$ cat config.mk
export PLATFORM = ihp-sg13g2
export DESIGN_NAME = mem_stage_lsu_flat
export DESIGN_NICKNAME = d
export VERILOG_FILES = /design/src/rtl/lsu_pkg.sv /design/src/rtl/mem_stage_lsu_if.sv /design/src/rtl/lsu_load_align.sv /design/src/rtl/mem_stage_lsu.sv /design/src/flat_wrapper.sv
export SDC_FILE = /design/constraint.sdc
export NUM_CORES = 1
export LEC_CHECK = 0
export BUFFER_PORTS_ARGS = -buffer_cell sg13g2_buf_1
export CAP_MARGIN = 20
export CORE_ASPECT_RATIO = 1.1
export CORE_MARGIN = 18
export CORE_UTILIZATION = 49
export CTS_CLUSTER_DIAMETER = 80
export DETAILED_ROUTE_END_ITERATION = 7
export GPL_ROUTABILITY_DRIVEN = 1
export PLACE_DENSITY_LB_ADDON = 0.25
export SYNTH_ARGS = -nofsm -noshare
export SYNTH_HDL_FRONTEND = slang
export SYNTH_SLANG_ARGS = --single-unit
$ cat constraint.sdc
create_clock -name clk -period 2.4 [get_ports clk]
set_clock_uncertainty 0.15 [all_clocks]
set_input_delay 0.36 -clock clk [delete_from_list [all_inputs] [get_ports clk]]
set_output_delay 0.36 -clock clk [all_outputs]
set_load 0.01 [all_outputs]
$ cat src/rtl/lsu_pkg.sv
// Shared types and helpers for the MEM-stage load/store unit.
// Optional feature macro: LSU_BP_STATS_EN (branch statistics counters in mem_stage_lsu).
package lsu_pkg;

  typedef enum logic [1:0] {IDLE, REQ, WAIT} lsu_state_t;

  // in_op encoding; at most one op class per instruction.
  localparam logic [2:0] OP_NONE   = 3'd0;
  localparam logic [2:0] OP_LOAD   = 3'd1;
  localparam logic [2:0] OP_STORE  = 3'd2;
  localparam logic [2:0] OP_JAL    = 3'd3;
  localparam logic [2:0] OP_JALR   = 3'd4;
  localparam logic [2:0] OP_BRANCH = 3'd5;

  // Access size in funct3[1:0]; funct3[2] selects zero-extension for loads.
  localparam logic [1:0] SZ_B = 2'd0;
  localparam logic [1:0] SZ_H = 2'd1;
  localparam logic [1:0] SZ_W = 2'd2;
  localparam logic [1:0] SZ_D = 2'd3;

  function automatic int unsigned lsu_be_w(int unsigned xlen);
    return xlen / 8;
  endfunction

  function automatic int unsigned lsu_off_w(int unsigned xlen);
    return $clog2(xlen / 8);
  endfunction

  // 1 when the load/store is misaligned or its size is illegal for this XLEN.
  function automatic logic lsu_ldst_bad(logic [2:0] funct3, logic [2:0] addr_lo, logic is64);
    logic bad;
    case (funct3[1:0])
      SZ_B:    bad = 1'b0;
      SZ_H:    bad = addr_lo[0];
      SZ_W:    bad = (addr_lo[1:0] != 2'b00);
      default: bad = (addr_lo != 3'b000);
    endcase
    if (funct3 == 3'b111) bad = 1'b1;
    if (!is64 && (funct3[1:0] == SZ_D || funct3 == 3'b110)) bad = 1'b1;
    return bad;
  endfunction

endpackage

$ cat src/rtl/mem_stage_lsu_if.sv
// Data-memory req/gnt/rvalid port between the LSU (master) and memory (slave).
interface mem_stage_lsu_if #(
  parameter int unsigned XLEN = 32
) ();
  logic              req;
  logic              we;
  logic [XLEN-1:0]   addr;
  logic [XLEN/8-1:0] be;
  logic [XLEN-1:0]   wdata;
  logic              gnt;
  logic              rvalid;
  logic [XLEN-1:0]   rdata;

  modport master (output req, we, addr, be, wdata, input gnt, rvalid, rdata);
  modport slave  (input req, we, addr, be, wdata, output gnt, rvalid, rdata);
endinterface

$ cat src/rtl/lsu_load_align.sv
// Selects the addressed lanes of a load response and sign/zero-extends them.
module lsu_load_align
  import lsu_pkg::*;
#(
  parameter int unsigned XLEN  = 32,
  parameter int unsigned OFF_W = 2
) (
  input  logic [XLEN-1:0]  rdata,
  input  logic [2:0]       funct3,
  input  logic [OFF_W-1:0] offset,
  output logic [XLEN-1:0]  data
);
  logic [XLEN-1:0] shifted;
  logic [XLEN-1:0] mask;
  logic            sign;

  // Shift the addressed byte to lane 0, then mask and fill the upper bits.
  always_comb begin
    shifted = rdata >> {offset, 3'b000};
    mask    = '1;
    sign    = 1'b0;
    unique case (funct3[1:0])
      SZ_B: begin mask = XLEN'(8'hFF);         sign = shifted[7];  end
      SZ_H: begin mask = XLEN'(16'hFFFF);      sign = shifted[15]; end
      SZ_W: begin mask = XLEN'(32'hFFFF_FFFF); sign = shifted[31]; end
      default: begin mask = '1; sign = 1'b0; end
    endcase
    if (funct3[2]) sign = 1'b0;
    data = (shifted & mask) | (sign ? ~mask : '0);
  end
endmodule

$ cat src/rtl/mem_stage_lsu.sv
// MEM pipeline stage: branch resolution, alignment check, data-memory access, writeback register.
// Optional: define LSU_BP_STATS_EN to enable saturating mispredict/branch counters.
module mem_stage_lsu
  import lsu_pkg::*;
#(
  parameter int unsigned XLEN   = 32,
  parameter int unsigned RD_W   = 5,
  parameter int unsigned STAT_W = 16
) (
  input  logic              clk,
  input  logic              reset,
  input  logic              in_valid,
  output logic              in_ready,
  input  logic [XLEN-1:0]   in_addr,
  input  logic [XLEN-1:0]   in_wdata,
  input  logic [XLEN-1:0]   in_pc,
  input  logic [XLEN-1:0]   in_imm,
  input  logic [2:0]        in_funct3,
  input  logic [2:0]        in_op,
  input  logic              in_cond,
  input  logic              in_pred,
  input  logic [RD_W-1:0]   in_rd,
  input  logic              in_we,
  mem_stage_lsu_if.master   dmem,
  output logic              redirect,
  output logic [XLEN-1:0]   redirect_addr,
  output logic              branch_taken,
  output logic              exc_jmp_mis,
  output logic              exc_ldst_mis,
  output logic              wb_valid,
  output logic              wb_we,
  output logic [RD_W-1:0]   wb_rd,
  output logic [XLEN-1:0]   wb_data,
  output logic [STAT_W-1:0] stat_mispred,
  output logic [STAT_W-1:0] stat_branches
);
  localparam int unsigned BE_W  = lsu_be_w(XLEN);
  localparam int unsigned OFF_W = lsu_off_w(XLEN);

  lsu_state_t       state_q;
  logic [2:0]       funct3_q;
  logic [OFF_W-1:0] off_q;
  logic [RD_W-1:0]  rd_q;
  logic             we_q;

  logic            accept, is_load, is_store, is_jal, is_jalr, is_branch, is_mem, is_ctrl;
  logic            misaligned, taken;
  logic [XLEN-1:0] pc_plus4, pc_plus_imm, target, st_wdata, load_data;
  logic [BE_W-1:0] st_be;

  assign in_ready    = (state_q == IDLE);
  assign accept      = in_valid & in_ready;
  assign is_load     = (in_op == OP_LOAD);
  assign is_store    = (in_op == OP_STORE);
  assign is_jal      = (in_op == OP_JAL);
  assign is_jalr     = (in_op == OP_JALR);
  assign is_branch   = (in_op == OP_BRANCH);
  assign is_mem      = is_load | is_store;
  assign is_ctrl     = is_jal | is_jalr | is_branch;
  assign misaligned  = lsu_ldst_bad(in_funct3, in_addr[2:0], 1'(XLEN == 64));
  assign pc_plus4    = in_pc + XLEN'(4);
  assign pc_plus_imm = in_pc + in_imm;

  // Resolve control flow for the op being accepted; redirect only on a wrong prediction.
  always_comb begin
    taken  = 1'b0;
    target = pc_plus4;
    if (is_jal) begin
      taken  = 1'b1;
      target = pc_plus_imm;
    end else if (is_jalr) begin
      taken  = 1'b1;
      target = {in_addr[XLEN-1:1], 1'b0};
    end else if (is_branch && in_cond) begin
      taken  = 1'b1;
      target = pc_plus_imm;
    end
    redirect      = accept & is_ctrl & (taken != in_pred);
    redirect_addr = target;
    branch_taken  = accept & is_ctrl & taken;
    exc_jmp_mis   = redirect & (target[1:0] != 2'b00);
    exc_ldst_mis  = accept & is_mem & misaligned;
  end

  // Byte enables and store data replicated into every lane of the access size.
  always_comb begin
    st_be    = '1;
    st_wdata = in_wdata;
    unique case (in_funct3[1:0])
      SZ_B: begin st_be = BE_W'(8'h01); st_wdata = {BE_W{in_wdata[7:0]}};       end
      SZ_H: begin st_be = BE_W'(8'h03); st_wdata = {(XLEN/16){in_wdata[15:0]}}; end
      SZ_W: begin st_be = BE_W'(8'h0F); st_wdata = {(XLEN/32){in_wdata[31:0]}}; end
      default: begin st_be = '1; st_wdata = in_wdata; end
    endcase
    st_be = st_be << in_addr[OFF_W-1:0];
  end

  lsu_load_align #(
    .XLEN  (XLEN),
    .OFF_W (OFF_W)
  ) u_load_align (
    .rdata  (dmem.rdata),
    .funct3 (funct3_q),
    .offset (off_q),
    .data   (load_data)
  );

  // Access FSM with registered memory request and writeback bundle.
  always_ff @(posedge clk) begin
    if (reset) begin
      state_q    <= IDLE;
      dmem.req   <= 1'b0;
      dmem.we    <= 1'b0;
      dmem.addr  <= '0;
      dmem.be    <= '0;
      dmem.wdata <= '0;
      funct3_q   <= '0;
      off_q      <= '0;
      rd_q       <= '0;
      we_q       <= 1'b0;
      wb_valid   <= 1'b0;
      wb_we      <= 1'b0;
      wb_rd      <= '0;
      wb_data    <= '0;
    end else begin
      wb_valid <= 1'b0;
      wb_we    <= 1'b0;
      unique case (state_q)
        IDLE: begin
          if (accept) begin
            if (is_mem && !misaligned) begin
              state_q    <= REQ;
              dmem.req   <= 1'b1;
              dmem.we    <= is_store;
              dmem.addr  <= {in_addr[XLEN-1:OFF_W], OFF_W'(0)};
              dmem.be    <= st_be;
              dmem.wdata <= st_wdata;
              funct3_q   <= in_funct3;
              off_q      <= in_addr[OFF_W-1:0];
              rd_q       <= in_rd;
              we_q       <= in_we & is_load;
            end else begin
              // Single-cycle ops; a faulting load/store retires without a register write.
              wb_valid <= 1'b1;
              wb_we    <= in_we & ~is_mem;
              wb_rd    <= in_rd;
              wb_data  <= (is_jal || is_jalr) ? pc_plus4 : in_addr;
            end
          end
        end
        REQ: begin
          if (dmem.gnt) begin
            dmem.req <= 1'b0;
            if (dmem.we) begin
              state_q  <= IDLE;
              wb_valid <= 1'b1;
              wb_rd    <= rd_q;
            end else if (dmem.rvalid) begin
              state_q  <= IDLE;
              wb_valid <= 1'b1;
              wb_we    <= we_q;
              wb_rd    <= rd_q;
              wb_data  <= load_data;
            end else begin
              state_q <= WAIT;
            end
          end
        end
        WAIT: begin
          if (dmem.rvalid) begin
            state_q  <= IDLE;
            wb_valid <= 1'b1;
            wb_we    <= we_q;
            wb_rd    <= rd_q;
            wb_data  <= load_data;
          end
        end
        default: state_q <= IDLE;
      endcase
    end
  end

`ifdef LSU_BP_STATS_EN
  // Saturating counters of resolved control-flow ops and mispredicts.
  always_ff @(posedge clk) begin
    if (reset) begin
      stat_mispred  <= '0;
      stat_branches <= '0;
    end else begin
      if (accept && is_ctrl && (stat_branches != '1)) begin
        stat_branches <= stat_branches + STAT_W'(1);
      end
      if (redirect && (stat_mispred != '1)) begin
        stat_mispred <= stat_mispred + STAT_W'(1);
      end
    end
  end
`else
  assign stat_mispred  = '0;
  assign stat_branches = '0;
`endif

endmodule
$ cat src/flat_wrapper.sv
// flat-port wrapper written by rule: the top's interface ports become plain ports
module mem_stage_lsu_flat import lsu_pkg::*;
#(
  parameter int unsigned XLEN   = 32,
  parameter int unsigned RD_W   = 5,
  parameter int unsigned STAT_W = 16
)
  (clk, reset, in_valid, in_ready, in_addr, in_wdata, in_pc, in_imm, in_funct3, in_op, in_cond, in_pred, in_rd, in_we, redirect, redirect_addr, branch_taken, exc_jmp_mis, exc_ldst_mis, wb_valid, wb_we, wb_rd, wb_data, stat_mispred, stat_branches, dmem_req, dmem_we, dmem_addr, dmem_be, dmem_wdata, dmem_gnt, dmem_rvalid, dmem_rdata);
  mem_stage_lsu_if #(.XLEN(XLEN)) dmem_i ();
  input  logic clk;
  input  logic reset;
  input  logic in_valid;
  output logic in_ready;
  input  logic [XLEN-1:0] in_addr;
  input  logic [XLEN-1:0] in_wdata;
  input  logic [XLEN-1:0] in_pc;
  input  logic [XLEN-1:0] in_imm;
  input  logic [2:0] in_funct3;
  input  logic [2:0] in_op;
  input  logic in_cond;
  input  logic in_pred;
  input  logic [RD_W-1:0] in_rd;
  input  logic in_we;
  output logic redirect;
  output logic [XLEN-1:0] redirect_addr;
  output logic branch_taken;
  output logic exc_jmp_mis;
  output logic exc_ldst_mis;
  output logic wb_valid;
  output logic wb_we;
  output logic [RD_W-1:0] wb_rd;
  output logic [XLEN-1:0] wb_data;
  output logic [STAT_W-1:0] stat_mispred;
  output logic [STAT_W-1:0] stat_branches;
  output wire logic [$bits(dmem_i.req)-1:0] dmem_req;
  output wire logic [$bits(dmem_i.we)-1:0] dmem_we;
  output wire logic [$bits(dmem_i.addr)-1:0] dmem_addr;
  output wire logic [$bits(dmem_i.be)-1:0] dmem_be;
  output wire logic [$bits(dmem_i.wdata)-1:0] dmem_wdata;
  input wire logic [$bits(dmem_i.gnt)-1:0] dmem_gnt;
  input wire logic [$bits(dmem_i.rvalid)-1:0] dmem_rvalid;
  input wire logic [$bits(dmem_i.rdata)-1:0] dmem_rdata;
  assign dmem_req = dmem_i.req;
  assign dmem_we = dmem_i.we;
  assign dmem_addr = dmem_i.addr;
  assign dmem_be = dmem_i.be;
  assign dmem_wdata = dmem_i.wdata;
  assign dmem_i.gnt = dmem_gnt;
  assign dmem_i.rvalid = dmem_rvalid;
  assign dmem_i.rdata = dmem_rdata;
  mem_stage_lsu #(.XLEN(XLEN), .RD_W(RD_W), .STAT_W(STAT_W)) u_core (.clk(clk), .reset(reset), .in_valid(in_valid), .in_ready(in_ready), .in_addr(in_addr), .in_wdata(in_wdata), .in_pc(in_pc), .in_imm(in_imm), .in_funct3(in_funct3), .in_op(in_op), .in_cond(in_cond), .in_pred(in_pred), .in_rd(in_rd), .in_we(in_we), .dmem(dmem_i), .redirect(redirect), .redirect_addr(redirect_addr), .branch_taken(branch_taken), .exc_jmp_mis(exc_jmp_mis), .exc_ldst_mis(exc_ldst_mis), .wb_valid(wb_valid), .wb_we(wb_we), .wb_rd(wb_rd), .wb_data(wb_data), .stat_mispred(stat_mispred), .stat_branches(stat_branches));
endmodule
==> results_dict.tcl, run 1 <==
set metrics [dict create \
    crit_type "input pin to primary output" \
    tap-cell-count 0 \
    num_rows 53 \
    final-setup-viol-count 24 \
    route.detailed.drc 0 \
    final_cells 2189 \
    groute.usage.overall_pct 14.3 \
    synth_comb_area_leader "simple AND/OR/NAND/NOR gates" \
    hold_buffers 0 \
    grt.overflow.total 0 \
    drt_iter0_markers 1028 \
    hpwl_microns 47900 \
    yosys.area_share.simple_pct 27.4 \
    hold_viol 0 \
    wl_metal2_microns 29000 \
    slowest_stage "buf_2" \
    worst_setup_path_end_kind "primary output" \
    route.metal3.wl_microns 24700 \
    syn_to_final_growth_pct 36.7 \
    grt_pass1_vias 12170 \
    drt-wirelength-per-cell_microns 27.2 \
    synth_most_common_cell "nand2_1" \
    clock_power_share_pct 40.6 \
    violations "max-fanout violations, negative setup slack" \
    cts_tree "done" \
    firstDrtPassIters 5 \
    placedCellCount 2059 \
    synth_ff_type "dfrbpq_1" \
    synth_area_leader_cell "dfrbpq_1" \
    drv_slew 0 \
    ir_drop_mv 5.59 \
    final_antenna_net_count 0 \
    tns_ns -4.36 \
    fp.dieArea_sq_mm 0.0526 \
    avgSynthCellArea_sq_um 12.6 \
    synth_xor_area_share_pct 6.50 \
    cts-buffers-inserted 49 \
    ys_top_cells_by_count "nand2_1 (254), a21oi_1 (182), nor2_1 (153)" \
    cp_data_arrival_time_ns 2.25 \
    antenna_found_initial 0 \
    syn-cell-area_sq_mm 0.0183 \
    fin_ws_ns -0.365 \
    cpPeakStageDelay_ns 0.14 \
    route.metal4.wl_microns 5660 \
    critPathLaunchType "input pin" \
    intPower_mw 5.32 \
    synthDistinctLibCells 32 \
    die_h_microns 239 \
    grt_max_degree 17 \
    cts_root_buf "buf_8" \
    status "complete, but fails checks" \
    timing.fmax_mhz 362 \
    yosysSeqAreaShare_pct 32.1 \
    synthMuxAreaShare_pct 2.67 \
    synth_compound_area_share_pct 20.7 \
    finalCritPeriodShare_pct 115 \
    power.switching_mw 1.60 \
    rsz0062_at_grt "yes" \
    diodes 0 \
    switching_share_pct 23.1 \
    core_sq_mm 0.0368 \
    ios 357 \
    yosysWarnings 1 \
    p_leak_nw 875 \
    via_count 12931 \
    clockBufferDepth 3 \
    clkLatencyLatePin_ns 0.37 \
    synth_area_leaders "dfrbpq_1 (32%), nand2_1 (10%), a21oi_1 (9.0%)" \
    synth-seq-cells 120 \
    seqPwrFrac_pct 41.4 \
    nets 2362 \
    syn_inst 1449 \
    routed_via_density 5.91 \
    drt_wl_total_microns 59600 \
    die_x_microns 220 \
    path_buf_inv 21 \
    crit_required_ns 1.89 \
    worstMarginPinSlew_ns 0.404 \
    fin_crit_ns 2.76 \
    path_max_fanout 2 \
    cts_sinks 120 \
    max_cap_viol_count 0 \
    port_buffers 322 \
    drv_fanout 1 \
    crit_top_cell "buf_1" \
    start_util_pct 49.8 \
    yosys.area.top_type_share_pct 32.1 \
    slew_headroom_pct 83.9 \
    p_per_area_mw_per_mm2 276 \
    clk_pin_slew_ns 0.02 \
    htreeDepth 5 \
    drive_gt1_share_pct 7.58 \
    grt_pass1_wl_microns 86900 \
    p_comb_share_pct 18.0 \
    hp-class "input pin to flip-flop" \
    critPathTopFamily "buffers and inverters" \
    gp_routability_congestion 0.586 \
]
## state kept, by name (all words and copies together), names as in the netlist, 2 cells and up
signal,cells
u_core.wb_data,32
u_core.dmem.wdata,32
u_core.dmem.be,4
u_core.funct3_q,3
u_core.wb_rd,5
u_core.state_q,2
u_core.off_q,2
u_core.rd_q,5
u_core.dmem.addr,30
## stage by stage
step / util (%) / worst slack, ns / area [sq um] / hold slack, ns / power, mW
final: 68.0 / -0.365 / 25100 / 0.0343 / 6.92
after global routing: 68.0 / -0.484 / 25100 / 0.0113 / 7.18
after CTS: 66.8 / -0.240 / 24600 / 0.00834 / 6.86
after detailed placement: 60.6 / -0.354 / 22300 / 0.140 / 3.99
after global placement: 60.6 / -0.318 / 22300 / 0.134 / 3.96
after floorplan: - / -0.247 / 19500 / 0.123 / 3.57
## final timing paths
kind,endpoint,slack (ns),startpoint,depth (start not counted)
worst max-delay path,redirect_addr[9],-0.36,in_imm[9],25
worst max register to register,u_core.wb_data[14],0.41,u_core.off_q[0],12
worst min register to register,u_core.dmem.addr[13],0.14,u_core.dmem.addr[13],2
worst min-delay path,u_core.dmem.addr[30],0.03,in_addr[30],3
## what timing repair did
| item | in CTS | in global routing |
|---|---|---|
| endpoints found under the setup margin | 22 | 26 |
| pin swaps | 35 | 35 |
| setup buffers | 62 | 37 |
| cloned | 0 | 0 |
| resized for setup | 63 | 53 |
## cell families after synthesis
group / count (synthesis)
flops: 120
buf+inv: 206
mux: 27
other cells: 2
simple gates: 617
xor+xnor: 82
compound gates: 395
## power groups by stage
stage / logic (mW) / clock network, mW / registers, mW
6_report: 1.25 / 2.81 / 2.86
5_1_grt: 1.37 / 2.94 / 2.87
4_1_cts: 1.17 / 2.82 / 2.86
3_5_place_dp: 1.10 / 0 / 2.88
3_3_place_gp: 1.08 / 0 / 2.88
2_1_floorplan: 0.677 / 0 / 2.89
## final cells by class
class | count | area [sq um]
tie | 154 | 1120
sequential | 120 | 5880
inverter | 40 | 218
fill | 1946 | 11800
multi-input combinational | 1121 | 10700
clock inverter | 8 | 43.5
clock buffer | 49 | 1500
timing repair buffer | 697 | 5600
## layout by cell type (no fill, tap or decap), types with 7 or more instances in the layout
| master | count |
|---|---|
| nor2_1 | 150 |
| a21oi_1 | 170 |
| nand2_2 | 7 |
| buf_2 | 61 |
| inv_1 | 48 |
| buf_8 | 42 |
| a21o_1 | 10 |
| tielo | 34 |
| or3_1 | 7 |
| xor2_1 | 30 |
| dfrbpq_1 | 120 |
| nor4_2 | 7 |
| tiehi | 120 |
| a221oi_1 | 15 |
| or2_1 | 8 |
| o21ai_1 | 135 |
| buf_16 | 23 |
| mux2_1 | 27 |
| buf_1 | 617 |
| nand2_1 | 247 |
| nand2b_1 | 15 |
| nor2b_1 | 45 |
| nand3_1 | 14 |
| and2_1 | 26 |
| nor3_1 | 45 |
| a21oi_2 | 12 |
| xnor2_1 | 52 |
| nand4_1 | 16 |
| a22oi_1 | 53 |
## worst reg2reg max path, stage delays in order, from the launching register on
cell	delay, ns
dfrbpq_1	0.27
buf_1	0.17
mux2_1	0.15
nand2_1	0.06
o21ai_1	0.09
a21oi_1	0.07
mux2_1	0.12
or3_1	0.14
nor2_1	0.25
nor3_1	0.12
nor3_1	0.16
a21oi_1	0.06
nor2_1	0.06
## layer usage
| layer | track usage (%) | vias to the layer above | part of all wire, % |
|---|---|---|---|
| Metal2 | 36.9 | 5854 | 49 |
| Metal3 | 21.2 | 784 | 42 |
| Metal5 | 0.0597 | - | 0.23 |
| Metal1 | - | 6277 | - |
| Metal4 | 0.815 | 16 | 9.5 |
(Power assumes the default switching activity.)
==> run 2: changes to the inputs <==
--- a/config.mk
+++ b/config.mk
@@ -6,7 +6,6 @@
 export NUM_CORES = 1
 export LEC_CHECK = 0
 export BUFFER_PORTS_ARGS = -buffer_cell sg13g2_buf_1
-export CAP_MARGIN = 20
 export CORE_ASPECT_RATIO = 1.1
 export CORE_MARGIN = 18
 export CORE_UTILIZATION = 49
@@ -14,6 +13,7 @@
 export DETAILED_ROUTE_END_ITERATION = 7
 export GPL_ROUTABILITY_DRIVEN = 1
 export PLACE_DENSITY_LB_ADDON = 0.25
+export SETUP_SLACK_MARGIN = 0.05
 export SYNTH_ARGS = -nofsm -noshare
 export SYNTH_HDL_FRONTEND = slang
 export SYNTH_SLANG_ARGS = --single-unit
==> run 2 against run 1 <==
Net effect:
- the run still ends with max-fanout violations, negative setup slack unresolved
- cell area increased by 1.8%
- final cell count increased by 1.1%
- power increased by 0.84%
- via count increased by 0.49%
- global-route usage increased by 0.20 points
- worst hold slack got worse by 0.0017 ns
- sequential cell count unchanged
- combinational power about the same
==> results_dict.tcl, run 2 (synthesized netlist as in run 1, its figures left out) <==
set metrics [dict create \
    grt_pass1_vias 12258 \
    grt_pass1_wl_microns 87700 \
    hpwl_microns 47600 \
    drv_fanout 1 \
    cts_sinks 120 \
    nets 2386 \
    cts-buffers-inserted 49 \
    fill_cells 1913 \
    slowest_stage "nor4_2" \
    rsz0062_at_grt "yes" \
    die_h_microns 239 \
    fp.dieArea_sq_mm 0.0526 \
    die_x_microns 220 \
    gp_routability_congestion 0.600 \
    cp_cell_sequence "buf_16, xnor2_1, nor4_2, nand4_1, buf_2, nor4_2, a221oi_1, buf_2, o21ai_1, a21oi_1, o21ai_1, a21oi_1, o21ai_1, a21o_1, buf_2" \
    seqPwrFrac_pct 41.1 \
    fin_ws_ns -0.305 \
    power.switching_mw 1.63 \
    drv_slew 0 \
    drive_gt1_share_pct 9.49 \
    drt-wirelength-per-cell_microns 27.6 \
    route.metal3.wl_microns 25000 \
    status "complete, but fails checks" \
    p_leak_nw 850 \
    p_per_area_mw_per_mm2 274 \
    critPathLaunchType "input pin" \
    slew_headroom_pct 86.4 \
    critPathTopFamily "compound AO/OA/AOI/OAI gates" \
    groute.usage.overall_pct 14.5 \
    crit_type "input pin to primary output" \
    worstMarginPinSlew_ns 0.341 \
    ios 357 \
    multiInputGateArea_sq_mm 0.0108 \
    route.detailed.drc 0 \
    timing.fmax_mhz 370 \
    diodes 0 \
    route.metal4.wl_microns 5810 \
    path_buf_inv 4 \
    final_cells 2213 \
    ir_drop_mv 7.66 \
    highest_layer "Metal5" \
    switching_share_pct 23.4 \
    hold_viol 0 \
    largestRegisters "u_core.dmem.wdata (32), u_core.wb_data (32), u_core.dmem.addr (30)" \
    p_comb_share_pct 18.4 \
    clock_power_share_pct 40.5 \
    routed_via_density 5.87 \
    antenna_found_initial 0 \
    grt.overflow.total 0 \
    start_util_pct 49.8 \
    port_buffers 322 \
    final-setup-viol-count 24 \
    hp-class "input pin to flip-flop" \
    drt_wl_total_microns 61000 \
    fin_crit_ns 2.70 \
    max_cap_viol_count 0 \
    violations "max-fanout violations, negative setup slack" \
    num_rows 53 \
    wl_metal2_microns 30000 \
    layout_commonest_cell "buf_1" \
    clk_pin_slew_ns 0.03 \
    tns_ns -4.19 \
    clkLatencyLatePin_ns 0.37 \
    worst_setup_path_end_kind "primary output" \
    clockBufferDepth 3 \
    cts_tree "done" \
    cp_data_arrival_time_ns 2.19 \
    drt_iter0_markers 1055 \
    most-common-layout-cells "buf_1 (613), nand2_1 (245), a21oi_1 (167)" \
    htreeDepth 5 \
    core_sq_mm 0.0368 \
    via_count 12994 \
    path_max_fanout 3 \
    cpPeakStageDelay_ns 0.21 \
    intPower_mw 5.34 \
    grt_max_degree 17 \
    finalCritPeriodShare_pct 113 \
    syn_to_final_growth_pct 39.1 \
    firstDrtPassIters 5 \
    cts_root_buf "buf_8" \
    area.sequential_sq_mm 0.00588 \
    final_antenna_net_count 0 \
    crit_required_ns 1.89 \
    placedCellCount 2055 \
    tap-cell-count 0 \
]
[run 2: cell count changes in the layout (fill, tap and decap cells not counted), sizes merged]
cell	delta
buf	+23
dlygate4sd3	+1
[run 2: path summary, 6_finish.rpt]
kind | slack (ns) | startpoint | depth (start not counted) | to
hold reg to reg | 0.15 | u_core.dmem.addr[11] | 2 | u_core.dmem.addr[11]
setup / recovery | -0.30 | in_pc[11] | 15 | redirect_addr[21]
hold / removal | 0.03 | in_rd[1] | 3 | u_core.rd_q[1]
setup reg to reg | 0.26 | u_core.off_q[0] | 10 | u_core.wb_data[14]
[run 2: worst register-to-register path, stage delays in order, from the launching register on]
cell and delay (ns):
dfrbpq_1 0.19, buf_1 0.14, nor2_1 0.30, a22oi_1 0.19, mux2_1 0.15, or3_1 0.22, nor2_1 0.29, nor3_1 0.12
nor3_1 0.15, a21oi_1 0.06, nor2_1 0.05
[run 2: power by group through the flow]
stage | logic, mW | clock network, mW | registers (mW)
4_1_cts | 1.18 | 2.84 | 2.87
5_1_grt | 1.40 | 2.95 | 2.87
3_3_place_gp | 1.07 | 0 | 2.88
6_report | 1.28 | 2.82 | 2.87
2_1_floorplan | 0.677 | 0 | 2.89
3_5_place_dp | 1.09 | 0 | 2.89
[run 2: final cells by class]
class | count | share of cell area [%]
clock inverter | 8 | 0.171
timing repair buffer | 721 | 23.4
clock buffer | 49 | 5.90
inverter | 40 | 0.854
tie | 154 | 4.38
sequential | 120 | 23.1
multi-input combinational | 1121 | 42.3
[run 2: metal layers]
| metal | GRT usage, % | vias up |
|---|---|---|
| Metal1 | - | 6304 |
| Metal2 | 36.8 | 5881 |
| Metal3 | 21.3 | 788 |
| Metal4 | 1.64 | 21 |
| Metal5 | 0.0929 | - |
[run 2: metrics by stage]
step           area [sq um]  hold slack (ns)  power (mW)  setup WS, ns  util (%)
2_1_floorplan         19500            0.123        3.57        -0.247         -
3_3_place_gp          22300            0.134        3.96        -0.281      60.6
3_5_place_dp          22300            0.139        3.98        -0.357      60.6
4_1_cts               24800          0.00441        6.89        -0.225      67.3
5_1_grt               25500          0.00646        7.23        -0.471      69.2
6_report              25500           0.0326        6.98        -0.305      69.2
[run 2: what timing repair did]
item | CTS | global route
pin swaps | 41 | 68
setup buffers | 77 | 46
resized for setup | 74 | 82
hold buffers | 0 | 1
gates cloned | 0 | 0
hold endpoints to repair | 0 | 1
endpoints found under the setup margin | 24 | 30
==> run 3: changes to the inputs <==
--- a/config.mk
+++ b/config.mk
@@ -12,6 +12,7 @@
 export CTS_CLUSTER_DIAMETER = 80
 export DETAILED_ROUTE_END_ITERATION = 7
 export GPL_ROUTABILITY_DRIVEN = 1
+export HOLD_SLACK_MARGIN = 0.05
 export PLACE_DENSITY_LB_ADDON = 0.25
 export SETUP_SLACK_MARGIN = 0.05
 export SYNTH_ARGS = -nofsm -noshare
==> run 3 against run 2 <==
Net effect:
- the run still ends with max-fanout violations, negative setup slack unresolved
- routed wire length up 1.3%
- critical path type unchanged
- sequential cell count unchanged
- critical endpoint is now redirect_addr[31]
- highest routed layer unchanged
- non-clock buffer count is 5 higher
- via count increased by 1.2%
- setup slack better by 0.0095 ns
==> results_dict.tcl, run 3 (synthesized netlist as in run 1, its figures left out) <==
set metrics [dict create \
    status "complete, but fails checks" \
    violations "max-fanout violations, negative setup slack" \
    fin_ws_ns -0.295 \
    final_antenna_net_count 0 \
    drive_gt1_share_pct 9.29 \
    cts_root_buf "buf_8" \
    critPathLaunchType "input pin" \
    cp_data_arrival_time_ns 2.19 \
    drv_fanout 1 \
    placed_cell_area_sq_mm 0.0223 \
    cts-buffers-inserted 49 \
    core_sq_mm 0.0368 \
    crit_type "input pin to primary output" \
    rsz0062_at_grt "yes" \
    timing.fmax_mhz 371 \
    cp_cell_sequence "buf_16, buf_16, and2_1, a221oi_1, a21oi_2, or3_1, a21oi_2, o21ai_1, buf_2, nand4_1, and4_1, buf_1, and4_1, nor3_2, nor4_2, buf_2" \
    ir_drop_mv 9.55 \
    tns_ns -4.03 \
    worstMarginPinSlew_ns 0.367 \
    port_buffers 322 \
    multiInputGateArea_sq_mm 0.0108 \
    path_max_fanout 5 \
    gp_routability_congestion 0.600 \
    most-common-layout-cells "buf_1 (605), nand2_1 (245), a21oi_1 (167)" \
    firstDrtPassIters 5 \
    cts_sinks 120 \
    slowest_stage "a221oi_1" \
    grt.overflow.total 0 \
    largestRegisters "u_core.dmem.wdata (32), u_core.wb_data (32), u_core.dmem.addr (30)" \
    final_cell_area_sq_mm 0.0257 \
    diodes 0 \
    layout_commonest_cell "buf_1" \
    hold_viol 0 \
    p_leak_nw 845 \
    clkLatencyLatePin_ns 0.37 \
    grt_pass1_vias 12360 \
    routed_via_density 5.93 \
    nets 2391 \
    fp.dieArea_sq_mm 0.0526 \
    drt_iter0_markers 1192 \
    clockBufferDepth 3 \
    start_util_pct 49.8 \
    drv_slew 0 \
    cts_tree "done" \
    route.detailed.drc 0 \
    die_h_microns 239 \
    cpPeakStageDelay_ns 0.23 \
    critPathTopFamily "simple AND/OR/NAND/NOR gates" \
    max_cap_viol_count 0 \
    die_x_microns 220 \
    fin_util_pct 69.7 \
    fin_crit_ns 2.70 \
    hpwl_microns 47600 \
    grt_pass1_wl_microns 88500 \
    final-setup-viol-count 23 \
    clk_pin_slew_ns 0.03 \
    crit_required_ns 1.89 \
    holdWs_ns 0.0660 \
    finalPower_mw 7.00 \
    worst_setup_path_end_kind "primary output" \
    drt-wirelength-per-cell_microns 27.8 \
    groute.usage.overall_pct 14.6 \
    p_per_area_mw_per_mm2 273 \
    slew_headroom_pct 85.4 \
    tap-cell-count 0 \
    drt_wl_total_microns 61800 \
    antenna_found_initial 0 \
    path_buf_inv 5 \
    ios 357 \
    fill_cells 1889 \
    finalCritPeriodShare_pct 112 \
    syn_to_final_growth_pct 40.0 \
    via_count 13145 \
    num_rows 53 \
    area.sequential_sq_mm 0.00588 \
    hp-class "input pin to flip-flop" \
    htreeDepth 5 \
    grt_max_degree 17 \
]
==> run 3: cell types whose count changed in the layout (fill, tap and decap cells not counted), sizes merged <==
cell | previous run | this run
dlygate4sd3 | 1 | 17
buf | 769 | 758
==> run 3: path summary, 6_finish.rpt <==
path	start	endpoint	slack [ns]	cells past startpoint
min	in_addr[16]	u_core.dmem.addr[16]	0.07	3
max	in_pc[5]	redirect_addr[31]	-0.30	16
max reg2reg	u_core.off_q[0]	u_core.wb_data[14]	0.26	10
min reg2reg	u_core.wb_data[27]	u_core.wb_data[27]	0.15	2
==> run 3: layout make-up <==
class	count	area share, %
Sequential cell	120	22.9
Clock buffer	49	5.86
Timing Repair Buffer	726	23.9
Tie cell	154	4.35
Clock inverter	8	0.170
Inverter	40	0.848
Multi-Input combinational cell	1121	42.0
==> run 3: timing repair <==
item                       4_1_cts  5_1_grt
gates resized for setup         74       77
setup endpoints to repair       24       29
hold endpoints to repair        17        0
setup buffers                   77       42
pin swaps                       41       61
hold buffers                    17        0
==> run 3: per-layer routing <==
layer / global-route usage (%) / vias to the layer above / wire [microns]
Metal5: 0.0929 / - / 262
Metal4: 2.04 / 26 / 6300
Metal3: 21.5 / 881 / 25000
Metal2: 36.7 / 5920 / 30200
Metal1: - / 6318 / -
==> run 3: worst min-delay path, delay by kind of cell <==
family / cells / cell delay, ns
buffers and inverters: 1 / 0.09
AND/OR/NAND/NOR: 1 / 0.05
AO/OA/AOI/OAI: 1 / 0.05
==> run 3: power breakdown <==
| group | total (mW) | internal [mW] | switching (mW) |
|---|---|---|---|
| sequential | 2.87 | 2.83 | 0.0362 |
| combinational | 1.30 | 0.540 | 0.763 |
| clock | 2.83 | 1.98 | 0.843 |
==> run 3: per-stage QoR <==
step                setup WS (ns)  cells
finish                     -0.295   2218
global route               -0.437   2218
CTS                        -0.225   2205
detailed placement         -0.357   2055
global placement           -0.281   2055
floorplan                  -0.247   1601
